==> config.mk <==
export PLATFORM = ihp-sg13g2
export DESIGN_NAME = uart_rx_flow
export DESIGN_NICKNAME = d
export VERILOG_FILES = /design/src/rtl/uart_pkg.sv /design/src/rtl/sync_fifo.sv /design/src/rtl/uart_rx_flow.sv
export SDC_FILE = /design/constraint.sdc
export NUM_CORES = 1
export LEC_CHECK = 0
export BUFFER_PORTS_ARGS = -buffer_cell sg13g2_buf_2
export CAP_MARGIN = 5
export CORE_MARGIN = 20
export CORE_UTILIZATION = 45
export CTS_CLUSTER_SIZE = 4
export DETAILED_ROUTE_END_ITERATION = 6
export PLACE_DENSITY = 0.65
export SETUP_SLACK_MARGIN = 0.3
export SYNTH_ARGS = -nofsm -noshare
export SYNTH_HDL_FRONTEND = slang
export SYNTH_HIERARCHICAL = 1
export SYNTH_SLANG_ARGS = --single-unit
==> constraint.sdc <==
create_clock -name clk -period 1.63 [get_ports clk]
set_input_delay 0.489 -clock clk [delete_from_list [all_inputs] [get_ports clk]]
set_output_delay 0.489 -clock clk [all_outputs]
set_load 0.005 [all_outputs]
==> src/rtl/uart_pkg.sv <==
// Shared types and helpers for the flow-controlled UART receiver.
package uart_pkg;

  typedef enum logic [1:0] {
    PAR_NONE,
    PAR_EVEN,
    PAR_ODD
  } parity_e;

  typedef enum logic [2:0] {
    S_IDLE,
    S_START,
    S_DATA,
    S_PARITY,
    S_STOP,
    S_BREAK
  } rx_state_e;

  function automatic int clks_per_bit(input int clk_freq_hz, input int baud_rate);
    return clk_freq_hz / baud_rate;
  endfunction

  function automatic logic vote3(input logic [2:0] s);
    return (s[0] & s[1]) | (s[0] & s[2]) | (s[1] & s[2]);
  endfunction

endpackage

==> src/rtl/sync_fifo.sv <==
// First-word-fall-through FIFO; a push while full is accepted only if a pop happens in the same cycle.
module sync_fifo #(
  parameter int WIDTH = 8,
  parameter int DEPTH = 16
) (
  input  logic                     clk,
  input  logic                     rst_n,
  input  logic                     push,
  input  logic [WIDTH-1:0]         push_data,
  output logic                     full,
  output logic [WIDTH-1:0]         pop_data,
  output logic                     pop_valid,
  input  logic                     pop_ready,
  output logic [$clog2(DEPTH):0]   level
);

  localparam int AW = $clog2(DEPTH);
  localparam int LW = AW + 1;

  logic [WIDTH-1:0] mem [DEPTH];
  logic [AW-1:0]    wr_ptr;
  logic [AW-1:0]    rd_ptr;
  logic             do_push;
  logic             do_pop;

  assign pop_valid = (level != '0);
  assign full      = (level == LW'(DEPTH));
  assign do_pop    = pop_valid && pop_ready;
  assign do_push   = push && (!full || do_pop);
  assign pop_data  = pop_valid ? mem[rd_ptr] : '0;

  // NOTE: storage has no reset; the output mux hides stale entries, so only pointers and level need one.
  always_ff @(posedge clk) begin
    if (do_push) mem[wr_ptr] <= push_data;
  end

  // NOTE: non-blocking assignments so every flop samples pre-edge values regardless of block order.
  always_ff @(posedge clk or negedge rst_n) begin
    if (!rst_n) begin
      wr_ptr <= '0;
      rd_ptr <= '0;
      level  <= '0;
    end else begin
      if (do_push) wr_ptr <= wr_ptr + AW'(1);
      if (do_pop)  rd_ptr <= rd_ptr + AW'(1);
      case ({do_push, do_pop})
        2'b10:   level <= level + LW'(1);
        2'b01:   level <= level - LW'(1);
        default: level <= level;
      endcase
    end
  end

endmodule

==> src/rtl/uart_rx_flow.sv <==
// UART receiver with majority-vote sampling, parity/framing checks, receive FIFO and CTS hysteresis.
module uart_rx_flow
  import uart_pkg::*;
#(
  parameter int      CLK_FREQ_HZ = 100_000_000,
  parameter int      BAUD_RATE   = 2_000_000,
  parameter int      DATA_BITS   = 8,
  parameter parity_e PARITY      = PAR_NONE,
  parameter int      STOP_BITS   = 1,
  parameter int      FIFO_DEPTH  = 16,
  parameter int      CTS_MARGIN  = 4
) (
  input  logic                          clk,
  input  logic                          rst_n,
  input  logic                          bit_in,
  output logic [DATA_BITS-1:0]          byte_out_data,
  output logic                          byte_out_valid,
  input  logic                          byte_out_ready,
  output logic                          cts_out,
  output logic [$clog2(FIFO_DEPTH):0]   fifo_level,
  output logic                          parity_err,
  output logic                          frame_err,
  output logic                          overflow
);

  localparam int CLKS_PER_BIT = clks_per_bit(CLK_FREQ_HZ, BAUD_RATE);
  localparam int HALF         = CLKS_PER_BIT / 2;
  localparam int CW           = $clog2(CLKS_PER_BIT);
  localparam int BW           = $clog2(DATA_BITS);
  localparam int LW           = $clog2(FIFO_DEPTH) + 1;

  always_ff @(posedge clk) begin
    assert (CLKS_PER_BIT >= 8 && DATA_BITS >= 5 && DATA_BITS <= 9 &&
            (STOP_BITS == 1 || STOP_BITS == 2) && CTS_MARGIN < FIFO_DEPTH / 2)
      else $error("uart_rx_flow: unsupported configuration");
  end

  logic [1:0]           sync;
  logic [1:0]           hist;
  logic [1:0]           arm_cnt;
  logic                 armed;
  logic                 rx;
  logic                 vote;
  rx_state_e            state;
  logic [CW-1:0]        cnt;
  logic [BW-1:0]        bit_idx;
  logic [DATA_BITS-1:0] shreg;
  logic                 par_bad;
  logic                 tick;
  logic                 last_stop;
  logic                 push;
  logic                 pop;
  logic                 full;

  assign rx        = sync[1];
  assign vote      = vote3({hist, rx});
  assign tick      = (cnt == ((state == S_START) ? CW'(HALF) : CW'(CLKS_PER_BIT - 1)));
  assign last_stop = (bit_idx == BW'(STOP_BITS - 1));
  assign push      = (state == S_STOP) && tick && vote && last_stop && !par_bad;
  assign pop       = byte_out_valid && byte_out_ready;

  // The first two synchronised samples after reset are the reset value, not the line, so arming
  // waits for them to flush and then for a genuine idle-high sample.
  always_ff @(posedge clk or negedge rst_n) begin
    if (!rst_n) begin
      sync    <= 2'b11;
      hist    <= 2'b11;
      arm_cnt <= '0;
      armed   <= 1'b0;
    end else begin
      sync <= {sync[0], bit_in};
      hist <= {hist[0], rx};
      if (arm_cnt != 2'd2) arm_cnt <= arm_cnt + 2'd1;
      else if (rx)         armed   <= 1'b1;
    end
  end

  always_ff @(posedge clk or negedge rst_n) begin
    if (!rst_n) begin
      state      <= S_IDLE;
      cnt        <= '0;
      bit_idx    <= '0;
      shreg      <= '0;
      par_bad    <= 1'b0;
      frame_err  <= 1'b0;
      parity_err <= 1'b0;
    end else begin
      frame_err  <= 1'b0;
      parity_err <= 1'b0;
      cnt        <= tick ? '0 : cnt + CW'(1);
      case (state)
        S_IDLE: begin
          cnt     <= '0;
          bit_idx <= '0;
          par_bad <= 1'b0;
          if (armed && hist[0] && !rx) state <= S_START;
        end
        S_START: if (tick) state <= vote ? S_IDLE : S_DATA;
        S_DATA: if (tick) begin
          shreg <= {vote, shreg[DATA_BITS-1:1]};
          if (bit_idx == BW'(DATA_BITS - 1)) begin
            bit_idx <= '0;
            state   <= (PARITY == PAR_NONE) ? S_STOP : S_PARITY;
          end else begin
            bit_idx <= bit_idx + BW'(1);
          end
        end
        S_PARITY: if (tick) begin
          par_bad <= (^shreg) ^ vote ^ (PARITY == PAR_ODD);
          state   <= S_STOP;
        end
        S_STOP: if (tick) begin
          if (!vote) begin
            frame_err <= 1'b1;
            state     <= S_BREAK;
          end else if (last_stop) begin
            parity_err <= par_bad;
            state      <= S_IDLE;
          end else begin
            bit_idx <= bit_idx + BW'(1);
          end
        end
        S_BREAK: if (rx) state <= S_IDLE;
        default: state <= S_IDLE;
      endcase
    end
  end

  // Framing and parity failures never push, so overflow is naturally the lowest-priority pulse.
  always_ff @(posedge clk or negedge rst_n) begin
    if (!rst_n) begin
      overflow <= 1'b0;
      cts_out  <= 1'b0;
    end else begin
      overflow <= push && full && !pop;
      if (fifo_level >= LW'(FIFO_DEPTH - CTS_MARGIN)) cts_out <= 1'b0;
      else if (fifo_level <= LW'(FIFO_DEPTH / 2))    cts_out <= 1'b1;
    end
  end

  sync_fifo #(
    .WIDTH (DATA_BITS),
    .DEPTH (FIFO_DEPTH)
  ) u_fifo (
    .clk       (clk),
    .rst_n     (rst_n),
    .push      (push),
    .push_data (shreg),
    .full      (full),
    .pop_data  (byte_out_data),
    .pop_valid (byte_out_valid),
    .pop_ready (byte_out_ready),
    .level     (fifo_level)
  );

endmodule

### Yosys cells after proc, flatten, opt, wreduce, memory -nomap -nowiden

Memory sizes are Yosys's and may differ from the RTL's.
Index checks and enable logic that the tools add are counted.

| word-level totals | value |
|---|---|
| memories | 1 |
| register bits | 45 |
| output and inout port bits | 18 |
| memory bits (writable) | 128 |

| operators by class | value |
|---|---|
| $lt $le $gt $ge | 2 |
| muxes and demuxes | 35 |
| reductions and logical operators | 28 |
| bitwise logic cells | 7 |
| add/sub/neg operators | 7 |
| eq/ne operators | 21 |

Memory list:

| memory | depth | bits a word | rd ports | clocked after Yosys merged registers in | write ports | RTL line | text |
|---|---|---|---|---|---|---|---|
| u_fifo.mem | 16 | 8 | 1 | 0 | 1 | sync_fifo.sv:20 | `logic [WIDTH-1:0] mem [DEPTH];` |

Operators by type and width:

| operator | count |
|---|---|
| two-way mux 3 bit | 14 |
| != test 2 bit, second input constant | 10 |
| two-way mux 6 bit | 3 |
| case mux 3 bit (6 select lines) | 1 |
| two-way mux 1 bit | 12 |
| logical AND 1 bit | 10 |
| case mux 5 bit (2 select lines) | 1 |
| == test 3 bit, second input constant | 3 |
| case mux 3 bit (3 select lines) | 1 |
| adder 4 x 1 -> 4 bit, second input constant | 2 |
| two-way mux 8 bit | 1 |
| AND reduction 8 bit | 1 |
| XOR reduction 8 bit | 1 |
| adder 6 x 1 -> 6 bit, second input constant | 1 |
| == test 3 x 2 -> 1 bit, second input constant | 2 |
| == test 6 bit | 1 |
| logical NOT 3 bit | 2 |
| AND reduction 2 bit | 3 |
| nonzero test 2 bit | 3 |
| adder 5 x 1 -> 5 bit, second input constant | 1 |
| == test 5 bit, second input constant | 1 |
| greater-or-equal comparator 5 x 4 -> 1 bit, second input constant | 1 |
| less-or-equal comparator 5 x 4 -> 1 bit, second input constant | 1 |
| AND reduction 5 bit | 1 |
| 17 further kinds | 23 |

### Logic depth before layout (Yosys ltp)

Gate-level depths: netlist of the first run.

| logic depth | value |
|---|---|
| depth in word-level cells | 10 |
| mapped depth | 12 |
| gate-level depth less buffers | 8 |

### Modules after synthesis

The synthesis of the first run kept the hierarchy.

Modules (own cells, without submodules):

| module | area each (µm²) | cells an instance | sequential area each (µm²) | instances |
|---|---|---|---|---|
| sync_fifo | 12,290.7 | 475 | 6,907.4 | 1 |
| uart_rx_flow | 3,009.9 | 168 | 1,567.6 | 1 |

### Worst setup path after synthesis of the first run

OpenSTA, ideal clock, no wires.

| path | value |
|---|---|
| kind | reg-to-reg |
| from | reg state[0] |
| to | mem u_fifo.mem[8][0] |
| path buffers | 4 |
| setup time | 0.122 ns |
| stages on the path, launching flop included | 12 |
| clock period less this slack | 1.631 ns |
| data required time | 1.508 ns |
| path slack | -0.001 ns |
| arrival time | 1.508 ns |
| cells stage by stage | dfrbpq_1 -> buf_8 -> nor2_1 -> and2_1 -> buf_2 -> nand2_1 -> nor4_2 -> buf_1 -> nand3b_1 -> nor3_1 -> buf_4 -> mux2_1 |

| between the ends | value |
|---|---|
| word-level cells in the longest chain between the ends | 10 |
| elaborated cells on any way between the ends | 11 |
| those cells by class | eq/ne (3); mux (3); reduce/logical (5) |

RTL lines:

| item | RTL line | text |
|---|---|---|
| from (decl) | uart_rx_flow.sv:44 | `rx_state_e state;` |
| from (signal assigned) | uart_rx_flow.sv:98 | `S_START: if (tick) state <= vote ? S_IDLE : S_DATA;` |
| from (signal assigned) | uart_rx_flow.sv:103 | `state <= (PARITY == PAR_NONE) ? S_STOP : S_PARITY;` |
| == test 3 x 1 -> 1 bit | uart_rx_flow.sv:57 | `assign tick = (cnt == ((state == S_START) ? CW'(HALF) : CW'(CLKS_PER_BIT - 1)));` |
| two-way mux 6 bit | uart_rx_flow.sv:57 |  |
| == test 6 bit | uart_rx_flow.sv:57 |  |
| logical AND 1 bit * (4 in series) | uart_rx_flow.sv:59 | `assign push = (state == S_STOP) && tick && vote && last_stop && !par_bad;` |
| net push | uart_rx_flow.sv:51 | `logic push;` |
| logical AND 1 bit * | sync_fifo.sv:29 | `assign do_push = push && (!full \|\| do_pop);` |
| two-way mux 1 bit * | sync_fifo.sv:34 | `if (do_push) mem[wr_ptr] <= push_data;` |
| two-way mux 1 bit (implied by the code) * | sync_fifo.sv:34 |  |
| to (decl) | sync_fifo.sv:20 |  |

Mark *: on every way through the listed nets, which the timed path passes. The rest lies on a longest branch.

### Final worst setup path of the first run

| path | value |
|---|---|
| from | reg u_fifo.rd_ptr[1] |
| to | out byte_out_data[1] |

| between the ends | value |
|---|---|
| word-level cells in the longest chain between the ends | 2 |

RTL lines:

| item | RTL line | text |
|---|---|---|
| from (decl) | sync_fifo.sv:22 | `logic [AW-1:0] rd_ptr;` |
| from (signal assigned) | sync_fifo.sv:45 | `if (do_pop) rd_ptr <= rd_ptr + AW'(1);` |
| memory read (16 x 8 bit) | -- |  |
| two-way mux 8 bit | sync_fifo.sv:30 | `assign pop_data = pop_valid ? mem[rd_ptr] : '0;` |
| to (decl) | uart_rx_flow.sv:16 | `output logic [DATA_BITS-1:0] byte_out_data,` |

Every way passes these cells.

==> results.txt, run 1 <==
----------------------------------------------------
[Status]
  Result of the run ... complete, but fails checks
  Failing checks ... fanout limit, setup timing

[Die]
  Effective utilization at floorplan ... 0.459
  Number of I/O pins ... 22
  Area of the die ... 50,400 um2
  Row count ... 48
  Overall die width ... 224 um
  Total number of tap cells ... 0
  Area of the core region ... 33,400 um2
  Vertical extent of the die ... 224 um

[Routing]
  Metal2 Wirelength ... 14,900 um
  DRC viols ... 0
  Number of violations reported at the end of detailed-routing iteration 0 ... 190
  Routed length on Metal4 ... 401 um
  Final routed wire length divided by cell count ... 29.0 um
  Via-to-Cell Ratio ... 5.98
  WL final ... 26,800 um
  Number of nets with antenna violations after routing ... 0
  Vias post-DR ... 5,530
  Metal3 routed WL ... 11,400 um
  Number of iterations in the first detailed-routing pass ... 4

[Setup path]
  Worst r2r path cells ... 16
  Critical path class ... reg2out
  Critical R2R Capture ... bit_idx[0]
  Startpoint Class ... register
  Slowest-stage cell, CP ... sg13g2_dfrbpq_2
  Top fanout value on the critical path ... 5
  Delay of the slowest cell on the worst path ... 280 ps
  Type of destination of the critical path ... output pin
  Internal reg-to-reg setup slack ... -60 ps
  Worst path cell trace ... buf_8, mux4_1, mux2_1, o21ai_1, a21oi_2, buf_2
  Arrival time of the worst setup path ... 1450 ps
  Worst r2r src ... cnt[3]
  Required time at the endpoint of the critical path ... 1140 ps

[Timing]
  Transition time at the pin with the least slew margin ... 250 ps
  Unrepaired setup endpoints after global routing ... true
  Number of max-fanout violations in the final report ... 1
  Total Neg Setup Slack ... -2480 ps
  Period utilisation layout ... 1.19
  Clk_skew ... 10.8 ps
  # setup viols final ... 18
  Shortest clock period the worst path allows after layout ... 1940 ps
  Final hold viol count ... 0
  Worst path setup slack after routing ... -307 ps
  Worst slew margin relative to its limit ... 0.900
  Highest attainable clock frequency ... 516 MHz
  Hold_ws ... 201 ps
  Slew Viols, Final ... 0

[Power and ir drop]
  Clock network fraction of design power ... 0.324
  Combinational share of power ... 0.213
  Total Power Consumption ... 13.3 mW
  Sw Share ... 0.200
  Peak supply drop ... 0.0167 V
  Net switching component of the power ... 2.66 mW
  P_leak ... 1030 nW
  Internal Pwr Total ... 10.7 mW
  Portion of total power attributed to sequential cells ... 0.463
  Pwr/cell area ... 694 nW/um2

[Min path]
  Hold Path Depth ... 0
  Worst min-delay path startpoint ... sync[0]
  Terminating pin of the worst hold path ... sync[1]
  Hold Crit Class ... reg2reg

[Final layout]
  Top library cells by usage in the layout, fill and taps aside ... sg13g2_dfrbpq_1 (166), sg13g2_mux2_1 (150), sg13g2_tiehi (128)
  Post-layout nets ... 917
  Most frequent standard cell in the layout excluding fill and tap cells ... sg13g2_dfrbpq_1
  Final non-filler cell area ... 19,200 um2
  Fraction of final layout cells sized beyond drive strength 1 ... 0.195
  Count of antenna diodes in the layout ... 0
  Area growth from synthesis to layout ... 25.5%
  Area of combinational cells with multiple inputs ... 6230 um2
  Fill cell total of the finished layout ... 1,657
  Storage element area ... 8490 um2
  Final core area utilization ... 0.576

[Synth]
  Post-Synthesis Cell Area ... 15,300 um2
  Instance count of the mapped netlist ... 643
  Number of warnings reported in the yosys synthesis log ... 4
  Sequential element share of the synthesized area ... 0.554
  Flip-flop and latch count after synthesis ... 173
  Avg Cell Area, Syn ... 23.8 um2
  Primary flip-flop cell chosen by synthesis mapping ... sg13g2_dfrbpq_1
  Yosys top cell area share ... 0.554
  Leading post-synthesis cells by cell area ... sg13g2_dfrbpq_1 (55%), sg13g2_mux2_1 (18%), sg13g2_mux4_1 (8.0%)
  Largest area contributor in the netlist ... sg13g2_dfrbpq_1
  Distinct cell type count after synthesis ... 35

[Clock tree]
  Clock Latency Late Sink ... 380 ps
  CTS sink count ... 173
  Hold-fix buffers, CTS ... 0
  Largest buffer count on any clock path ... 3
  TritonCTS clock tree ... done
  Clock transition at the registers of the reported paths ... 30 ps
  Inserted Clock Buffers ... 49
  CTS H-Tree Depth ... 5
  Root Buffer Master ... sg13g2_buf_8

[GRT]
  Leftover overflow at the end of global routing ... 0
  Overall routing resource usage ... 0.0718
  Initial antenna violation count ... 0
  First-pass GRT wire length ... 42,100 um
  Number of global-route vias before repair ... 6,007
  Maximum number of pins on one net before global-route repair ... 17

[Place]
  Area of placed instances ... 16,700 um2
  Half-perimeter wire length after placement ... 18,900 um
  Number of buffers inserted by port buffering ... 21
  Final Wtd Congestion ... 0.492

[Job]
  # Max-Cap Violations ... 0

----------------------------------------------------
==> synth_stat cells, types with 10 or more instances <==
library cell     instances
sg13g2_nor2_1           20
sg13g2_o21ai_1          28
sg13g2_nand2b_1         17
sg13g2_xnor2_1          19
sg13g2_nor2b_1          11
sg13g2_buf_1            29
sg13g2_inv_1            14
sg13g2_and2_1           10
sg13g2_buf_2            11
sg13g2_buf_4            14
sg13g2_mux2_1          150
sg13g2_mux4_1           32
sg13g2_a21oi_1          17
sg13g2_nand3_1          13
sg13g2_dfrbpq_1        173
sg13g2_nand2_1          21
==> flip-flops by register name, indices dropped and copies added, names as in the netlist, 2 cells and up <==
| signal | cells |
|---|---|
| u_fifo/rd_ptr | 4 |
| state | 3 |
| shreg | 8 |
| hist | 2 |
| u_fifo/mem | 128 |
| bit_idx | 3 |
| cnt | 6 |
| u_fifo/level | 5 |
| sync | 2 |
| arm_cnt | 2 |
| u_fifo/wr_ptr | 4 |
==> routing by layer <==
layer   GRT usage  part of all wire
Metal2      0.182              0.56
Metal3      0.113              0.43
Metal4   0.000782             0.015
Metal5          0                 0
==> power by group through the flow <==
stage / Combinational [mW] / Sequential, mW / Clock, mW
3_3_place_gp: 2.48 / 6.19 / 0
4_1_cts: 2.63 / 6.15 / 4.36
2_1_floorplan: 1.98 / 6.13 / 0
3_5_place_dp: 2.52 / 6.20 / 0
6_report: 2.84 / 6.17 / 4.31
5_1_grt: 3.03 / 6.18 / 4.56
==> worst max-delay path by stage <==
stage	start	to	slack, ps	cells after the start
final	u_fifo/rd_ptr[1]	byte_out_data[1]	-310	6
after global routing	u_fifo/rd_ptr[1]	byte_out_data[7]	-410	6
after CTS	u_fifo/rd_ptr[1]	byte_out_data[1]	-340	6
after detailed placement	cnt[3]	u_fifo/mem[11][4]	-120	8
after global placement	u_fifo/rd_ptr[1]	byte_out_data[2]	-100	7
after floorplan	state[1]	u_fifo/mem[8][0]	70	11
==> through the flow <==
step	worst slack [ps]	cells
after floorplan	66.0	770
after global placement	-96.9	810
after detailed placement	-124	810
after CTS	-345	902
after global routing	-407	924
final	-307	924
==> cells by family after synthesis <==
group,after synthesis,synth area share
multiplexers,182,0.258
flip-flops,173,0.554
AND/OR/NAND/NOR,126,0.0759
buffers and inverters,74,0.0478
AO/OA/AOI/OAI,61,0.0397
XOR/XNOR,26,0.0247
other,1,0.000474
==> worst max-delay path, delay by kind of cell, from the launching register on <==
| family | cells | cell delay, ps |
|---|---|---|
| AOI/OAI and AO/OA | 2 | 230 |
| buffers and inverters | 2 | 230 |
| DFF | 1 | 280 |
| muxes | 2 | 340 |
==> repair_timing <==
item	4_1_cts	5_1_grt
pin swaps	25	25
gates resized for setup	58	32
setup endpoints to repair	150	160
setup buffers	30	22
==> final cells by class <==
class                      instances  area share
tie                              128      0.0484
clock buffer                      49      0.0783
inverter                          14     0.00463
sequential                       173       0.442
clock inverter                    13     0.00369
multi-input combinational        395       0.324
timing repair buffer             152      0.0986
Power figures use the tool's default switching activity.
==> run 2, diff against run 1 <==
--- a/config.mk
+++ b/config.mk
@@ -7,7 +7,6 @@
 export LEC_CHECK = 0
 export BUFFER_PORTS_ARGS = -buffer_cell sg13g2_buf_2
 export CAP_MARGIN = 5
-export CORE_MARGIN = 20
 export CORE_UTILIZATION = 45
 export CTS_CLUSTER_SIZE = 4
 export DETAILED_ROUTE_END_ITERATION = 6
==> run 2 against run 1 <==
  * Worst hold slack worse by 2.1 ps
  * Flip-flop and latch count unchanged
  * Critical path type unchanged
  * Maximum frequency up 0.41%
  * Utilization up 0.054 points
  * The flow still finishes with violations (fanout limit, setup timing)
  * Global-route usage up 0.36 points
  * Highest routed layer unchanged
==> results.txt, run 2 (synthesis results as in run 1) <==
----------------------------------------------------
[Timing]
  Clk_skew ... 9.42 ps (-1.42 ps)
  Final hold viol count ... 0 (unchanged)
  Shortest clock period the worst path allows after layout ... 1930 ps (-7.99 ps)
  Unrepaired setup endpoints after global routing ... true
  Number of max-fanout violations in the final report ... 1 (unchanged)
  Hold_ws ... 199 ps (-2.05 ps)
  # setup viols final ... 12 (-6)
  Highest attainable clock frequency ... 518 MHz (+0.41%)
  Period utilisation layout ... 1.18 (-0.00490)
  Worst slew margin relative to its limit ... 0.832 (-0.0688)
  Slew Viols, Final ... 0 (unchanged)
  Transition time at the pin with the least slew margin ... 422 ps (+173 ps)
  Worst path setup slack after routing ... -299 ps (+7.99 ps)

[Place]
  Half-perimeter wire length after placement ... 18,800 um (-0.21%)
  Area of placed instances ... 16,800 um2 (+0.67%)
  Number of buffers inserted by port buffering ... 21 (unchanged)
  Number of placed cells counting well taps ... 819 (+1.1%)
  Minimum setup slack after placement ... -110 ps (+13.3 ps)
  Final Wtd Congestion ... 0.449 (-8.8%)

[Setup path]
  Slowest-stage cell, CP ... sg13g2_mux4_1
  Critical path class ... reg2out
  Delay of the slowest cell on the worst path ... 250 ps (-30 ps)
  Type of destination of the critical path ... output pin
  Buf+Inv Stages, Crit Path ... 3 (+1)
  Top fanout value on the critical path ... 6 (+1)
  Worst path cell trace ... buf_8, buf_16, mux4_1, mux2_1, o21ai_1, a21oi_1, buf_2
  Arrival time of the worst setup path ... 1440 ps (about the same)
  Required time at the endpoint of the critical path ... 1140 ps (about the same)
  Startpoint Class ... register
  Cell class contributing the biggest share of worst-path delay ... multiplexers

[GRT]
  Overall routing resource usage ... 0.0754 (+0.00355)
  Initial antenna violation count ... 0 (unchanged)
  First-pass GRT wire length ... 41,600 um (-1.1%)
  Leftover overflow at the end of global routing ... 0 (unchanged)
  Maximum number of pins on one net before global-route repair ... 17 (unchanged)
  Number of global-route vias before repair ... 5,952 (-0.92%)

[Routing]
  Highest metal used ... Metal4
  Routed length on Metal4 ... 433 um (+8.0%)
  DRC viols ... 0 (unchanged)
  Metal2 Wirelength ... 15,100 um (+1.5%)
  Number of nets with antenna violations after routing ... 0 (unchanged)
  Number of violations reported at the end of detailed-routing iteration 0 ... 271 (+43%)
  Vias post-DR ... 5,612 (+1.5%)
  Number of iterations in the first detailed-routing pass ... 4 (unchanged)
  Metal3 routed WL ... 12,000 um (+5.3%)
  Via-to-Cell Ratio ... 5.96 (-0.35%)
  WL final ... 27,600 um (+3.2%)
  Final routed wire length divided by cell count ... 29.3 um (+1.3%)

[Final layout]
  Count of antenna diodes in the layout ... 0 (unchanged)
  Max FFs per register ... 128 (unchanged)
  Most frequent standard cell in the layout excluding fill and tap cells ... sg13g2_dfrbpq_1
  Fraction of final layout cells sized beyond drive strength 1 ... 0.184 (-0.0110)
  Top library cells by usage in the layout, fill and taps aside ... sg13g2_dfrbpq_1 (165), sg13g2_mux2_1 (150), sg13g2_tiehi (128)
  Area growth from synthesis to layout ... 25.6% (about the same)
  Fill cell total of the finished layout ... 1,638 (-1.1%)
  Final non-filler cell area ... 19,200 um2 (about the same)
  Top reg by flops ... u_fifo/mem
  Post-layout nets ... 934 (+1.9%)
  Post-route insts no fill ... 941 (+1.8%)
  Largest registers ... u_fifo/mem (128), shreg (8), cnt (6)

[Job]
  # Max-Cap Violations ... 0 (unchanged)

[Clock tree]
  CTS sink count ... 173 (unchanged)
  Clock Latency Late Sink ... 370 ps (about the same)
  Inserted Clock Buffers ... 49 (unchanged)
  Hold-fix buffers, CTS ... 0 (unchanged)
  Clock transition at the registers of the reported paths ... 30 ps (about the same)
  CTS H-Tree Depth ... 5 (unchanged)
  TritonCTS clock tree ... done
  Root Buffer Master ... sg13g2_buf_8
  Largest buffer count on any clock path ... 3 (unchanged)

[Die]
  Number of I/O pins ... 22 (unchanged)
  Overall die width ... 219 um (-2.2%)
  Row count ... 48 (unchanged)
  Area of the die ... 48,100 um2 (-4.4%)
  Total number of tap cells ... 0 (unchanged)
  Vertical extent of the die ... 219 um (-2.2%)
  Area of the core region ... 33,400 um2 (unchanged)
  Effective utilization at floorplan ... 0.459 (unchanged)

[Power and ir drop]
  Total Power Consumption ... 13.4 mW (+0.56%)
  P_leak ... 1030 nW (-0.19%)
  Peak supply drop ... 0.0105 V (-37%)
  Pwr/cell area ... 697 nW/um2 (+0.47%)

[Min path]
  Hold Crit Class ... reg2reg

[Status]
  Failing checks ... fanout limit, setup timing
  Result of the run ... complete, but fails checks

----------------------------------------------------
==> run 2: changes by cell type in the layout (fill, tap and decap cells not counted), moves of 2 or more <==
cell	previous run	this run
sg13g2_a21oi_1	14	16
sg13g2_a21oi_2	7	5
sg13g2_buf_8	68	66
sg13g2_buf_1	71	91
==> run 2: final cells by class <==
cell class | count | area [um2] | area share
sequential | 173 | 8490 | 0.442
multi-input combinational | 395 | 6200 | 0.323
timing repair buffer | 169 | 1940 | 0.101
clock buffer | 49 | 1500 | 0.0783
tie | 128 | 929 | 0.0483
inverter | 14 | 81.6 | 0.00425
clock inverter | 13 | 70.8 | 0.00368
==> run 2: repair_timing <==
item                                   4_1_cts  5_1_grt
setup endpoints to repair                  148      156
endpoints found under the hold margin        0        0
pin swaps                                   23       31
resized for setup                           60       12
setup buffers                               29       31
==> run 2: per-layer routing <==
layer   vias to the layer above  track usage
Metal1                     2916            -
Metal2                     2607        0.187
Metal3                       89        0.121
Metal4                        0            0
Metal5                        -            0
==> run 2: worst paths after layout <==
path                       slack, ps              from               end  cells after the start
hold reg to reg                  200           sync[0]           sync[1]                      0
max in group asynchronous        840             rst_n             armed                      3
setup / recovery                -300  u_fifo/rd_ptr[1]  byte_out_data[6]                      7
hold / removal                   200           sync[0]           sync[1]                      0
min in group asynchronous        330             rst_n   u_fifo/level[1]                      1
setup reg to reg                 -30          state[1]   u_fifo/level[3]                     12
==> run 2: per-stage QoR <==
| step | utilization | TNS [ps] |
|---|---|---|
| finish | 0.576 | -2360 |
| CTS | 0.567 | -2540 |
| global route | 0.576 | -8060 |
| detailed placement | 0.504 | -4100 |
| global placement | 0.504 | -2100 |
| floorplan | - | 0 |
==> run 2: where the power goes <==
group	switching (mW)	internal [mW]	total, mW
clock network	1.39	2.93	4.32
logic	1.16	1.75	2.91
registers	0.156	6.01	6.17
total	2.70	10.7	13.4
